File: src/rtl/uart_tx_queue_pkg.sv
// Shared definitions for the UART transmit queue: FSM state encoding and ASCII constants
// used by the optional CR/LF expansion (UART_TXQ_CRLF_EN).
package uart_pkg;

   typedef enum logic [1:0] {
      S_IDLE   = 2'd0,
      S_START  = 2'd1,
      S_ACTIVE = 2'd2
   } txq_state_e;

   localparam logic [7:0] ASCII_CR = 8'h0D;
   localparam logic [7:0] ASCII_LF = 8'h0A;

endpackage

File: src/rtl/uart_tx_queue_if.sv
// Producer stream and transmitter launch signals of the UART transmit queue.
// slave = queue side, master = producer/transmitter side.
interface uart_tx_queue_if #(
   parameter int DEPTH_LOG2 = 4
);
   logic [7:0]          in_data;
   logic                in_valid;
   logic                in_ready;
   logic                tx_start;
   logic [7:0]          tx_data;
   logic                tx_busy;
   logic [DEPTH_LOG2:0] level;
   logic                idle;

   modport slave (
      input  in_data, in_valid, tx_busy,
      output in_ready, tx_start, tx_data, level, idle
   );

   modport master (
      output in_data, in_valid, tx_busy,
      input  in_ready, tx_start, tx_data, level, idle
   );
endinterface

File: src/rtl/uart_tx_queue_fifo.sv
// Synchronous byte FIFO (uart_sync_fifo): storage array, wrapping pointers and occupancy level.
// Push is ignored when full and pop when empty, so level never over/underflows.
module uart_sync_fifo #(
   parameter int DEPTH_LOG2 = 4
) (
   input  logic                  clk,
   input  logic                  rst_n,
   input  logic                  push_i,
   input  logic                  pop_i,
   input  logic [7:0]            wdata_i,
   output logic [7:0]            rdata_o,
   output logic [DEPTH_LOG2:0]   level_o,
   output logic                  full_o,
   output logic                  empty_o
);
   localparam logic [DEPTH_LOG2:0]   LVL_ZERO = {(DEPTH_LOG2 + 1){1'b0}};
   localparam logic [DEPTH_LOG2:0]   LVL_ONE  = {{DEPTH_LOG2{1'b0}}, 1'b1};
   localparam logic [DEPTH_LOG2:0]   LVL_FULL = {1'b1, {DEPTH_LOG2{1'b0}}};
   localparam logic [DEPTH_LOG2-1:0] PTR_ONE  = LVL_ONE[DEPTH_LOG2-1:0];

   logic [7:0]            mem_q [0:(1 << DEPTH_LOG2) - 1];
   logic [DEPTH_LOG2-1:0] wr_ptr_q, wr_ptr_d;
   logic [DEPTH_LOG2-1:0] rd_ptr_q, rd_ptr_d;
   logic [DEPTH_LOG2:0]   level_q, level_d;
   logic                  do_push_s;
   logic                  do_pop_s;

   assign full_o    = (level_q == LVL_FULL);
   assign empty_o   = (level_q == LVL_ZERO);
   assign level_o   = level_q;
   assign rdata_o   = mem_q[rd_ptr_q];
   assign do_push_s = push_i & ~full_o;
   assign do_pop_s  = pop_i & ~empty_o;

   // Pointer and level next-state
   always_comb begin
      wr_ptr_d = wr_ptr_q;
      rd_ptr_d = rd_ptr_q;
      level_d  = level_q;
      if (do_push_s) begin
         wr_ptr_d = wr_ptr_q + PTR_ONE;
      end else begin
         wr_ptr_d = wr_ptr_q;
      end
      if (do_pop_s) begin
         rd_ptr_d = rd_ptr_q + PTR_ONE;
      end else begin
         rd_ptr_d = rd_ptr_q;
      end
      case ({do_push_s, do_pop_s})
         2'b10:   level_d = level_q + LVL_ONE;
         2'b01:   level_d = level_q - LVL_ONE;
         default: level_d = level_q;
      endcase
   end

   // Pointer and level registers
   always_ff @(posedge clk or negedge rst_n) begin
      if (!rst_n) begin
         wr_ptr_q <= {DEPTH_LOG2{1'b0}};
         rd_ptr_q <= {DEPTH_LOG2{1'b0}};
         level_q  <= LVL_ZERO;
      end else begin
         wr_ptr_q <= wr_ptr_d;
         rd_ptr_q <= rd_ptr_d;
         level_q  <= level_d;
      end
   end

   // Storage array; contents are don't-care while level says empty
   always_ff @(posedge clk) begin
      if (do_push_s) begin
         mem_q[wr_ptr_q] <= wdata_i;
      end
   end

endmodule

File: src/rtl/uart_tx_queue.sv
// Byte queue in front of the UART transmitter; launches one byte per frame with a registered
// tx_start strobe. Optional macro UART_TXQ_CRLF_EN expands a queued LF into CR,LF on the wire.
module uart_tx_queue
   import uart_pkg::*;
#(
   parameter int DEPTH_LOG2 = 4
) (
   input  logic           clk,
   input  logic           rst_n,
   uart_tx_queue_if.slave bus
);
   txq_state_e          state_q, state_d;
   logic                tx_start_q, tx_start_d;
   logic [7:0]          tx_data_q, tx_data_d;
   logic                rdy_q;
   logic                push_s;
   logic                pop_s;
   logic [7:0]          head_s;
   logic [DEPTH_LOG2:0] level_s;
   logic                full_s;
   logic                empty_s;
`ifdef UART_TXQ_CRLF_EN
   logic                cr_done_q, cr_done_d;
`endif

   // No full bypass: a pop in the same cycle does not reopen in_ready
   assign bus.in_ready = rdy_q & ~full_s;
   assign push_s       = bus.in_valid & rdy_q & ~full_s;
   assign bus.tx_start = tx_start_q;
   assign bus.tx_data  = tx_data_q;
   assign bus.level    = level_s;
   assign bus.idle     = empty_s & (state_q == S_IDLE) & ~bus.tx_busy;

   uart_sync_fifo #(
      .DEPTH_LOG2 (DEPTH_LOG2)
   ) u_fifo (
      .clk     (clk),
      .rst_n   (rst_n),
      .push_i  (push_s),
      .pop_i   (pop_s),
      .wdata_i (bus.in_data),
      .rdata_o (head_s),
      .level_o (level_s),
      .full_o  (full_s),
      .empty_o (empty_s)
   );

   // Launch FSM next-state; the S_IDLE busy guard also covers a reset taken mid-frame
   always_comb begin
      state_d    = state_q;
      tx_start_d = 1'b0;
      tx_data_d  = tx_data_q;
      pop_s      = 1'b0;
`ifdef UART_TXQ_CRLF_EN
      cr_done_d  = cr_done_q;
`endif
      case (state_q)
         S_IDLE: begin
            if (!empty_s && !bus.tx_busy) begin
               tx_start_d = 1'b1;
               state_d    = S_START;
`ifdef UART_TXQ_CRLF_EN
               if ((head_s == ASCII_LF) && !cr_done_q) begin
                  tx_data_d = ASCII_CR;
                  cr_done_d = 1'b1;
               end else begin
                  tx_data_d = head_s;
                  pop_s     = 1'b1;
                  cr_done_d = 1'b0;
               end
`else
               tx_data_d  = head_s;
               pop_s      = 1'b1;
`endif
            end else begin
               state_d = S_IDLE;
            end
         end
         S_START: begin
            state_d = S_ACTIVE;
         end
         S_ACTIVE: begin
            if (!bus.tx_busy) begin
               state_d = S_IDLE;
            end else begin
               state_d = S_ACTIVE;
            end
         end
         default: begin
            state_d = S_IDLE;
         end
      endcase
   end

   // FSM state and registered transmitter outputs
   always_ff @(posedge clk or negedge rst_n) begin
      if (!rst_n) begin
         state_q    <= S_IDLE;
         tx_start_q <= 1'b0;
         tx_data_q  <= 8'h00;
         rdy_q      <= 1'b0;
      end else begin
         state_q    <= state_d;
         tx_start_q <= tx_start_d;
         tx_data_q  <= tx_data_d;
         rdy_q      <= 1'b1;
      end
   end

`ifdef UART_TXQ_CRLF_EN
   // CR already sent for the LF at the head of the queue
   always_ff @(posedge clk or negedge rst_n) begin
      if (!rst_n) begin
         cr_done_q <= 1'b0;
      end else begin
         cr_done_q <= cr_done_d;
      end
   end
`endif

endmodule

File: src/flat_wrapper.sv
// flat-port wrapper written by rule: the top's interface ports become plain ports
module uart_tx_queue_flat import uart_pkg::*;
#(
   parameter int DEPTH_LOG2 = 4
)
  (clk, rst_n, bus_in_data, bus_in_valid, bus_tx_busy, bus_in_ready, bus_tx_start, bus_tx_data, bus_level, bus_idle);
  uart_tx_queue_if #(.DEPTH_LOG2(DEPTH_LOG2)) bus_i ();
  input  logic clk;
  input  logic rst_n;
  input wire logic [$bits(bus_i.in_data)-1:0] bus_in_data;
  input wire logic [$bits(bus_i.in_valid)-1:0] bus_in_valid;
  input wire logic [$bits(bus_i.tx_busy)-1:0] bus_tx_busy;
  output wire logic [$bits(bus_i.in_ready)-1:0] bus_in_ready;
  output wire logic [$bits(bus_i.tx_start)-1:0] bus_tx_start;
  output wire logic [$bits(bus_i.tx_data)-1:0] bus_tx_data;
  output wire logic [$bits(bus_i.level)-1:0] bus_level;
  output wire logic [$bits(bus_i.idle)-1:0] bus_idle;
  assign bus_i.in_data = bus_in_data;
  assign bus_i.in_valid = bus_in_valid;
  assign bus_i.tx_busy = bus_tx_busy;
  assign bus_in_ready = bus_i.in_ready;
  assign bus_tx_start = bus_i.tx_start;
  assign bus_tx_data = bus_i.tx_data;
  assign bus_level = bus_i.level;
  assign bus_idle = bus_i.idle;
  uart_tx_queue #(.DEPTH_LOG2(DEPTH_LOG2)) u_core (.clk(clk), .rst_n(rst_n), .bus(bus_i));
endmodule
File: config.mk
export PLATFORM = ihp-sg13g2
export DESIGN_NAME = uart_tx_queue_flat
export DESIGN_NICKNAME = d
export VERILOG_FILES = /design/src/rtl/uart_tx_queue_pkg.sv /design/src/rtl/uart_tx_queue_if.sv /design/src/rtl/uart_tx_queue_fifo.sv /design/src/rtl/uart_tx_queue.sv /design/src/flat_wrapper.sv
export SDC_FILE = /design/constraint.sdc
export NUM_CORES = 1
export LEC_CHECK = 0
export BUFFER_PORTS_ARGS = -buffer_cell sg13g2_buf_2
export CAP_MARGIN = 25
export CORE_MARGIN = 22
export CORE_UTILIZATION = 47
export CTS_CLUSTER_SIZE = 7
export DETAILED_ROUTE_END_ITERATION = 7
export PLACE_DENSITY = 0.7
export SYNTH_ARGS = -nofsm -noshare
export SYNTH_HDL_FRONTEND = slang
export SYNTH_SLANG_ARGS = --single-unit
File: constraint.sdc
create_clock -name clk -period 1.4 [get_ports clk]
set_clock_uncertainty 0.1 [all_clocks]
set_input_delay 0.28 -clock clk [delete_from_list [all_inputs] [get_ports clk]]
set_output_delay 0.28 -clock clk [all_outputs]
set_load 0.05 [all_outputs]
Word level (Yosys, flattened, before mapping)

Memory sizes are Yosys's and may differ from the RTL's. A register that Yosys moved wholly into a read port is not among the register bits.
Index checks and enable logic that the tools add are counted.

Word-level logic and storage cells: 42
Memories kept: 1
Memory bits (writable): 128
Register bits after elaboration: 17

Equality and inequality tests: 5
Reductions and logical operators: 8
$add $sub $neg: 4
Muxes and demuxes: 8
Bitwise operators: 10

Memory list:

| name                | depth | bits a word | read ports | clocked after memory_dff | wr ports | line                     | text |
|---|---|---|---|---|---|---|---|
| u_core.u_fifo.mem_q | 16    | 8           | 1          | 1                        | 1        | uart_tx_queue_fifo.sv:21 | `logic [7:0] mem_q [0:(1 << DEPTH_LOG2) - 1];` |

Operators by type and width:

| operator              | number |
|---|---|
| $pmux W5 S2           | 1 |
| $add A4 B1 Y4 const B | 2 |
| $and A1 B1 Y1         | 7 |
| $pmux W2 S3           | 1 |
| $add A5 B1 Y5 const B | 1 |
| $eq A5 B5 Y1 const B  | 1 |
| $logic_not A5 Y1      | 1 |
| $mux W1               | 5 |
| $sub A5 B1 Y5 const B | 1 |
| $eq A2 B1 Y1 const B  | 2 |
| $eq A2 B2 Y1 const B  | 2 |
| $logic_not A1 Y1      | 3 |
| $not A1 Y1            | 3 |
| $logic_not A2 Y1      | 1 |
| $mux W2               | 1 |
| $reduce_and A2 Y1     | 1 |
| $reduce_bool A2 Y1    | 1 |
| $logic_and A1 B1 Y1   | 1 |

Longest topological paths before layout

Gate-level depths: netlist of the first run.

Word-level depth: 8
Mapped depth: 8
Depth with buffers taken out: 6

Hierarchy

From an unflattened synthesis of the first run, not the netlist that was laid out.

Cells, all modules: 492
Area total of the unflattened synthesis: 12933.0 µm²

Modules (own cells, without submodules):

| module         | area an instance (µm²) | cells each | seq. area each (µm²) | instances |
|---|---|---|---|---|
| uart_sync_fifo | 12134.6                | 464        | 6907.4               | 1 |
| uart_tx_queue  | 798.3                  | 28         | 538.9                | 1 |

Worst setup path after synthesis of the first run

No wires, ideal clock.

Kind: reg2reg
Start: reg u_core.u_fifo.level_q[0] (netlist: u_core.u_fifo.level_o[0])
End: mem u_core.u_fifo.mem_q[4][0]
Cell stages (with the launch flop): 8
Clock period less this slack: 1.543 ns
Arrival time: 1.326 ns
Path slack: -0.143 ns
Buffers on the path: 2
Path through: dfrbpq_1 buf_8 nor4_2 a21oi_2 and4_1 nand2_1 buf_8 mux2_1

Longest elaborated chain between the ends: 6

RTL lines:

| element                           | line                                          | text |
|---|---|---|
| from (decl)                       | uart_tx_queue_fifo.sv:24                      | `logic [DEPTH_LOG2:0] level_q, level_d;` |
| from (signal assigned)            | uart_tx_queue_fifo.sv:66                      | `level_q <= level_d;` |
| $eq A5 B5 Y1 (*)                  | uart_tx_queue_fifo.sv:28                      | `assign full_o = (level_q == LVL_FULL);` |
| $not A1 Y1 (*)                    | uart_tx_queue_fifo.sv:32, uart_tx_queue.sv:28 |  |
| $and A1 B1 Y1                     | uart_tx_queue.sv:28                           | `assign push_s = bus.in_valid & rdy_q & ~full_s;` |
| $and A1 B1 Y1 (*)                 | uart_tx_queue_fifo.sv:32                      | `assign do_push_s = push_i & ~full_o;` |
| $mux W1 (*)                       | uart_tx_queue_fifo.sv:72                      | `if (do_push_s) begin` |
| $mux W1 (implied by the code) (*) | uart_tx_queue_fifo.sv:73                      | `mem_q[wr_ptr_q] <= wdata_i;` |
| to (decl)                         | uart_tx_queue_fifo.sv:21                      |  |

Mark *: on every way between the ends. The rest lies on a longest branch, timed or not.

Worst setup path in the final report of the first run

Start: reg u_core.u_fifo.level_q[2] (netlist: u_core.u_fifo.level_o[2])
End: out bus_in_ready

Longest elaborated chain between the ends: 3

RTL lines:

| element       | line                     | text |
|---|---|---|
| $eq A5 B5 Y1  | uart_tx_queue_fifo.sv:28 |  |
| $not A1 Y1    | uart_tx_queue.sv:27      | `assign bus.in_ready = rdy_q & ~full_s;` |
| $and A1 B1 Y1 | uart_tx_queue.sv:27      |  |
| to (decl)     | flat_wrapper.sv:13       | `output wire logic [$bits(bus_i.in_ready)-1:0] bus_in_ready;` |

No other way between the ends.

==> run summary, run 1 <==
Vias: 4,304
Setup crit end kind: output pin
Number of max-cap violations: 0
Design Area, Final: 0.0161 mm²
Crit path cell chain: buf_1 > nor4_2 > a21oi_2 > buf_4
Tapcell Cnt: 0
Num Clock Sinks: 152
Post-place instance area: 0.0143 mm²
Failing checks: fanout limit, setup timing
# H-tree levels: 5
Core area: 0.0268 mm²
Vias in the first global route: 4,628
Routed vias/inst: 6.07
Clock transition at the registers of the reported paths: 0.02 ns
Num rows: 43
Post-synth cell types: 29
Setup CP Type: reg -> out
Worst-skew pair later-pin latency: 0.37 ns
Normalized max-slew margin: 89.2%
Largest net degree at the start of global routing: 17
Dominant synthesized flop cell: dfrbpq_1
Fraction of layout cells with a size suffix above 1: 19.0%
Number of antenna violations at the first check in global routing: 0
Final Net Count: 715
First-pass GRT wire length: 34,700 µm
Synth-to-Final Area Change: 24.7%
IO Count: 28
Max-fanout violation count: 1
First-pass DRT Iterations: 4
Worst-path fanout max: 3
FF-to-FF path depth: 7
Final Max Tran Viols: 0
Antenna Cells: 0
Die height: 210 µm
CTS buffer count: 49
Cell taking the most area after synthesis: dfrbpq_1
Syn Std Cell Area: 0.0129 mm²
Most frequent cell after synthesis: dfrbpq_1
Placer Congestion: 0.493
Gr ovfl total: 0
Share of the synthesized area in the top cell type: 57.8%
Number of synthesis warnings: 1
Final ANT Viol Nets: 0
Post-route minimum period: 1.46 ns
Clock tree buffer depth: 3
PortBufs: 27
FMAX: 0.683 GHz
Max IR drop VDD: 7.94 mV
Post-synth top cells: dfrbpq_1, mux2_1, mux4_1
Pwr/cell area: 1170 mW/mm²
Post-CTS Hold Fix Bufs: 0
Hold Crit Depth: 3
Worst-margin pin slew: 0.270 ns
Post-synthesis sequential area ratio: 57.8%
WL/cell: 32.7 µm
CP Launch Type: flop
Status: complete, but fails checks
Final hold slack: 0.0278 ns
DIE WIDTH: 210 µm
Detailed Route Iter0 Violations: 165
CP max stage cell: dfrbpq_2
CP required: 1.02 ns
Gate Count Post-Synth: 466
Routed WL: 23,200 µm
Critical path arrival: 1.08 ns
Final setup violation count: 3
RSZ-0062 raised after global routing: true
DRC: 0
Gr usage total: 7.05%
Final worst setup slack: -0.0649 ns
Post-route clock period utilization: 105%
Min-delay worst type: in -> reg
Starting density of the core: 48.0%
Register bit count reported by yosys: 152
Fin. Hold Viols: 0
Synth area leaders: dfrbpq_1, mux2_1, mux4_1, buf_8, xnor2_1
DPL Wire Length: 16,500 µm
CTS tree: built
CTS Root Cell: buf_8
Leak Pwr: 806 nW
Pre-CTS setup slack: 0.0378 ns
CP peak stage delay: 0.19 ns
Full die area: 0.0439 mm²
Synthesized area per cell: 27.7 µm²
[final timing paths]
check	startpoint	slack, ns	to
worst max-delay path	u_core.u_fifo.level_o[2]	-0.06	bus_in_ready
worst min-delay path	bus_tx_busy	0.03	u_core.state_q[1]
worst max register to register	u_core.u_fifo.level_o[2]	-0.02	u_core.u_fifo.level_o[3]
worst min register to register	u_core.u_fifo.mem_q[5][2]	0.21	u_core.u_fifo.mem_q[5][2]
max in group asynchronous	rst_n	0.90	u_core.rdy_q
min in group asynchronous	rst_n	0.05	u_core.bus.tx_data[2]
[critical path, delay by kind of cell, from the launching register on]
kind | cells | cell delay [ns]
AOI/OAI and AO/OA | 1 | 0.12
buffers and inverters | 2 | 0.21
DFF | 1 | 0.19
and+or+nand+nor | 1 | 0.19
[metrics by stage]
stage               power (mW)  util [%]  TNS [ns]  cells
global route              19.5      59.9     -3.35    709
global placement          13.7      53.2         0    640
floorplan                 12.7         -     -1.68    594
detailed placement        13.8      53.2         0    640
finish                    18.8      59.9    -0.142    709
CTS                       18.8      59.2    -0.115    701
[timing repair]
action / CTS / global route
pin swaps: 3 / 9
gates cloned: 0 / 0
resized for setup: 5 / 25
endpoints found under the setup margin: 2 / 31
setup buffers: 4 / 9
[power by group]
| part | total, mW | switching (mW) | internal (mW) |
|---|---|---|---|
| registers | 9.16 | 0.719 | 8.44 |
| logic | 4.76 | 1.92 | 2.85 |
| clock network | 4.89 | 1.49 | 3.40 |
[sequential cells by signal, summed over array words and instances, names as in the netlist]
signal / flops
u_core.bus.tx_data: 8
u_core.bus.tx_start: 1
u_core.rdy_q: 1
u_core.state_q: 1
u_core.u_fifo.level_o: 5
u_core.u_fifo.mem_q: 128
u_core.u_fifo.rd_ptr_q: 4
u_core.u_fifo.wr_ptr_q: 4
[metal layers]
layer	routed length [µm]	share of wire, %	track usage, %
Metal2	12100	52	17.3
Metal3	10500	45	11.5
Metal4	652	2.8	0
Metal5	0	0	0
[final cells by class]
| type | count | area (µm²) |
|---|---|---|
| inverter | 5 | 32.7 |
| fill | 1263 | 10800 |
| clock buffer | 49 | 1500 |
| clock inverter | 8 | 43.5 |
| timing repair buffer | 109 | 1250 |
| sequential | 152 | 7450 |
| multi-input combinational | 257 | 4850 |
| tie | 129 | 936 |
[cells by family (layout without fill, tap and decap cells)]
logic type / count (synthesis) / count (layout) / share of synthesized area, %
mux: 176 / 176 / 31.0
xor+xnor: 14 / 14 / 1.58
other cells: 1 / 129 / 0.0563
simple gates: 58 / 58 / 4.06
buf+inv: 56 / 171 / 4.84
flops: 152 / 152 / 57.8
compound gates: 9 / 9 / 0.703
[cell usage in the layout, fill, tap and decap left out, types with 2 or more instances in the layout]
master / instances
dfrbpq_1: 148
mux2_1: 136
tiehi: 129
buf_8: 53
buf_1: 41
mux4_1: 40
buf_2: 39
buf_16: 16
xnor2_1: 13
inv_1: 12
nand2_1: 11
buf_4: 9
nand3_1: 7
nor2_1: 6
nor2_2: 5
nor3_1: 4
o21ai_1: 4
nand2_2: 4
dfrbpq_2: 4
nand2b_1: 3
nor2b_1: 3
and2_1: 3
nand4_1: 3
or4_1: 2
a21oi_1: 2
and4_1: 2
a22oi_1: 2
Note: power is estimated with default switching activity, not from simulation.
==> run 2: changes to the inputs <==
--- a/config.mk
+++ b/config.mk
@@ -8,10 +8,10 @@
 export BUFFER_PORTS_ARGS = -buffer_cell sg13g2_buf_2
 export CAP_MARGIN = 25
 export CORE_MARGIN = 22
-export CORE_UTILIZATION = 47
+export CORE_UTILIZATION = 55
 export CTS_CLUSTER_SIZE = 7
 export DETAILED_ROUTE_END_ITERATION = 7
-export PLACE_DENSITY = 0.7
+export PLACE_DENSITY = 0.79
 export SYNTH_ARGS = -nofsm -noshare
 export SYNTH_HDL_FRONTEND = slang
 export SYNTH_SLANG_ARGS = --single-unit
==> run 2 against run 1 <==
Against the previous run: the flow still finishes with violations (fanout limit, setup timing); first-iteration DRC count rose by 39%; flip-flop and latch count did not move; register-to-register slack got worse by 0.03 ns; final area rose by 1.4%; wire length increased by 4.5%; largest power group unchanged; cell count grew 2.0%; clock-buffer cell count unchanged; core utilization grew 11 points; setup slack worse by 0.050 ns; die area shrank 12%; combinational power increased by 1%; fmax shrank 3.3%.
==> run summary, run 2 (synthesized netlist as in run 1, its figures left out) <==
Status: complete, but fails checks
Failing checks: fanout limit, setup timing
Hold Crit Start: bus_in_data[5]
Non-Filler Instances: 723
Total power: 19.0 mW
Final Max Tran Viols: 0
Min-delay worst type: in -> reg
Max reg flops: 128
IO Count: 28
Placed cells: 642
Vias in the first global route: 4,723
First-pass GRT wire length: 35,600 µm
Buf/Inv on CP: 2
CTS Root Cell: buf_8
FF-to-FF path depth: 10
Final setup violation count: 11
Worst-margin pin slew: 0.233 ns
Post-route minimum period: 1.51 ns
PortBufs: 27
Critical path arrival: 1.13 ns
Worst r2r src: u_core.u_fifo.level_o[0]
Gr usage total: 8.26%
Clock transition at the registers of the reported paths: 0.03 ns
Clock tree buffer depth: 3
Max-fanout violation count: 1
Gr ovfl total: 0
Worst-path fanout max: 5
Setup CP Type: reg -> out
Full die area: 0.0388 mm²
Crit path cell chain: or4_1 > buf_2 > nor3_2 > buf_8
Commonest cells after routing, fill and taps aside: dfrbpq_1, mux2_1, tiehi, buf_8, buf_1
Detailed Route Iter0 Violations: 229
CP top delay family: simple AND/OR/NAND/NOR gates
Post-place instance area: 0.0142 mm²
Routed vias/inst: 6.19
CP peak stage delay: 0.23 ns
Top reg by flops: u_core.u_fifo.mem_q
Largest net degree at the start of global routing: 17
Final hold slack: 0.0496 ns
CP Launch Type: flop
Commonest non-fill, non-tap cell in the layout: dfrbpq_1
Final ANT Viol Nets: 0
Final design utilization: 70.6%
Crit path launch: u_core.u_fifo.level_o[1]
Core area: 0.0231 mm²
Fin. Hold Viols: 0
Final Net Count: 729
CTS tree: built
# H-tree levels: 5
First-pass DRT Iterations: 4
Final worst setup slack: -0.115 ns
Max IR drop VDD: 13.2 mV
CTS buffer count: 49
DRC: 0
Vias: 4,472
Leak Pwr: 576 nW
Number of antenna violations at the first check in global routing: 0
CP max stage cell: or4_1
Design Area, Final: 0.0163 mm²
Placer Congestion: 0.499
Pwr/cell area: 1160 mW/mm²
Starting density of the core: 55.8%
WL/cell: 33.6 µm
Setup crit end kind: output pin
Num Clock Sinks: 152
FMAX: 0.660 GHz
Number of max-cap violations: 0
Num rows: 40
Die height: 197 µm
RSZ-0062 raised after global routing: true
Antenna Cells: 0
CP required: 1.02 ns
Normalized max-slew margin: 90.7%
Worst-skew pair later-pin latency: 0.38 ns
Filler cell count: 885
Routed WL: 24,300 µm
DPL Wire Length: 16,500 µm
DIE WIDTH: 197 µm
Post-route clock period utilization: 108%
Hold Crit Depth: 2
Tapcell Cnt: 0
Fraction of layout cells with a size suffix above 1: 19.6%
Synth-to-Final Area Change: 26.4%
Count of cell instances traversed by the critical path: 4
run 2: area by class of cell:
type	instances	area (µm²)	area share, %
sequential	152	7460	45.8
multi-input combinational	257	4860	29.8
clock buffer	49	1500	9.23
timing repair buffer	123	1460	8.97
tie	129	936	5.75
clock inverter	8	43.5	0.267
inverter	5	32.7	0.200
run 2: stage by stage:
step,worst slack [ns],TNS (ns)
after floorplan,-0.0401,-1.68
after global placement,0.0205,0
after detailed placement,0.00178,0
after CTS,-0.0676,-0.116
after global routing,-0.180,-3.20
final,-0.115,-0.316
run 2: per-layer routing:
metal / wire [µm] / vias up / global-route usage [%] / part of all wire (%)
Metal5: 0 / - / 0 / 0
Metal4: 638 / 0 / 0 / 2.6
Metal2: 13300 / 2142 / 21.2 / 55
Metal3: 10300 / 103 / 12.8 / 43
Metal1: - / 2227 / - / -
run 2: power by group:
group          switching (mW)  total [mW]  internal, mW
sequential              0.759        9.20          8.44
combinational            1.93        4.83          2.90
clock                    1.54        4.94          3.40
total                    4.22        19.0          14.8
run 2: what timing repair did:
| item | in CTS | in global routing |
|---|---|---|
| pin swaps | 3 | 10 |
| gates resized for setup | 6 | 38 |
| endpoints found under the hold margin | 2 | 6 |
| setup endpoints to repair | 3 | 92 |
| setup buffers | 8 | 14 |
| hold buffers | 2 | 3 |
| cloned | 0 | 0 |
run 2: final timing paths:
path	endpoint	slack [ns]
setup / recovery	bus_idle	-0.11
hold / removal	u_core.u_fifo.mem_q[4][5]	0.05
setup reg to reg	u_core.u_fifo.mem_q[3][1]	-0.05
hold reg to reg	u_core.u_fifo.mem_q[12][4]	0.22
max in group asynchronous	u_core.rdy_q	0.49
min in group asynchronous	u_core.u_fifo.level_o[0]	0.41
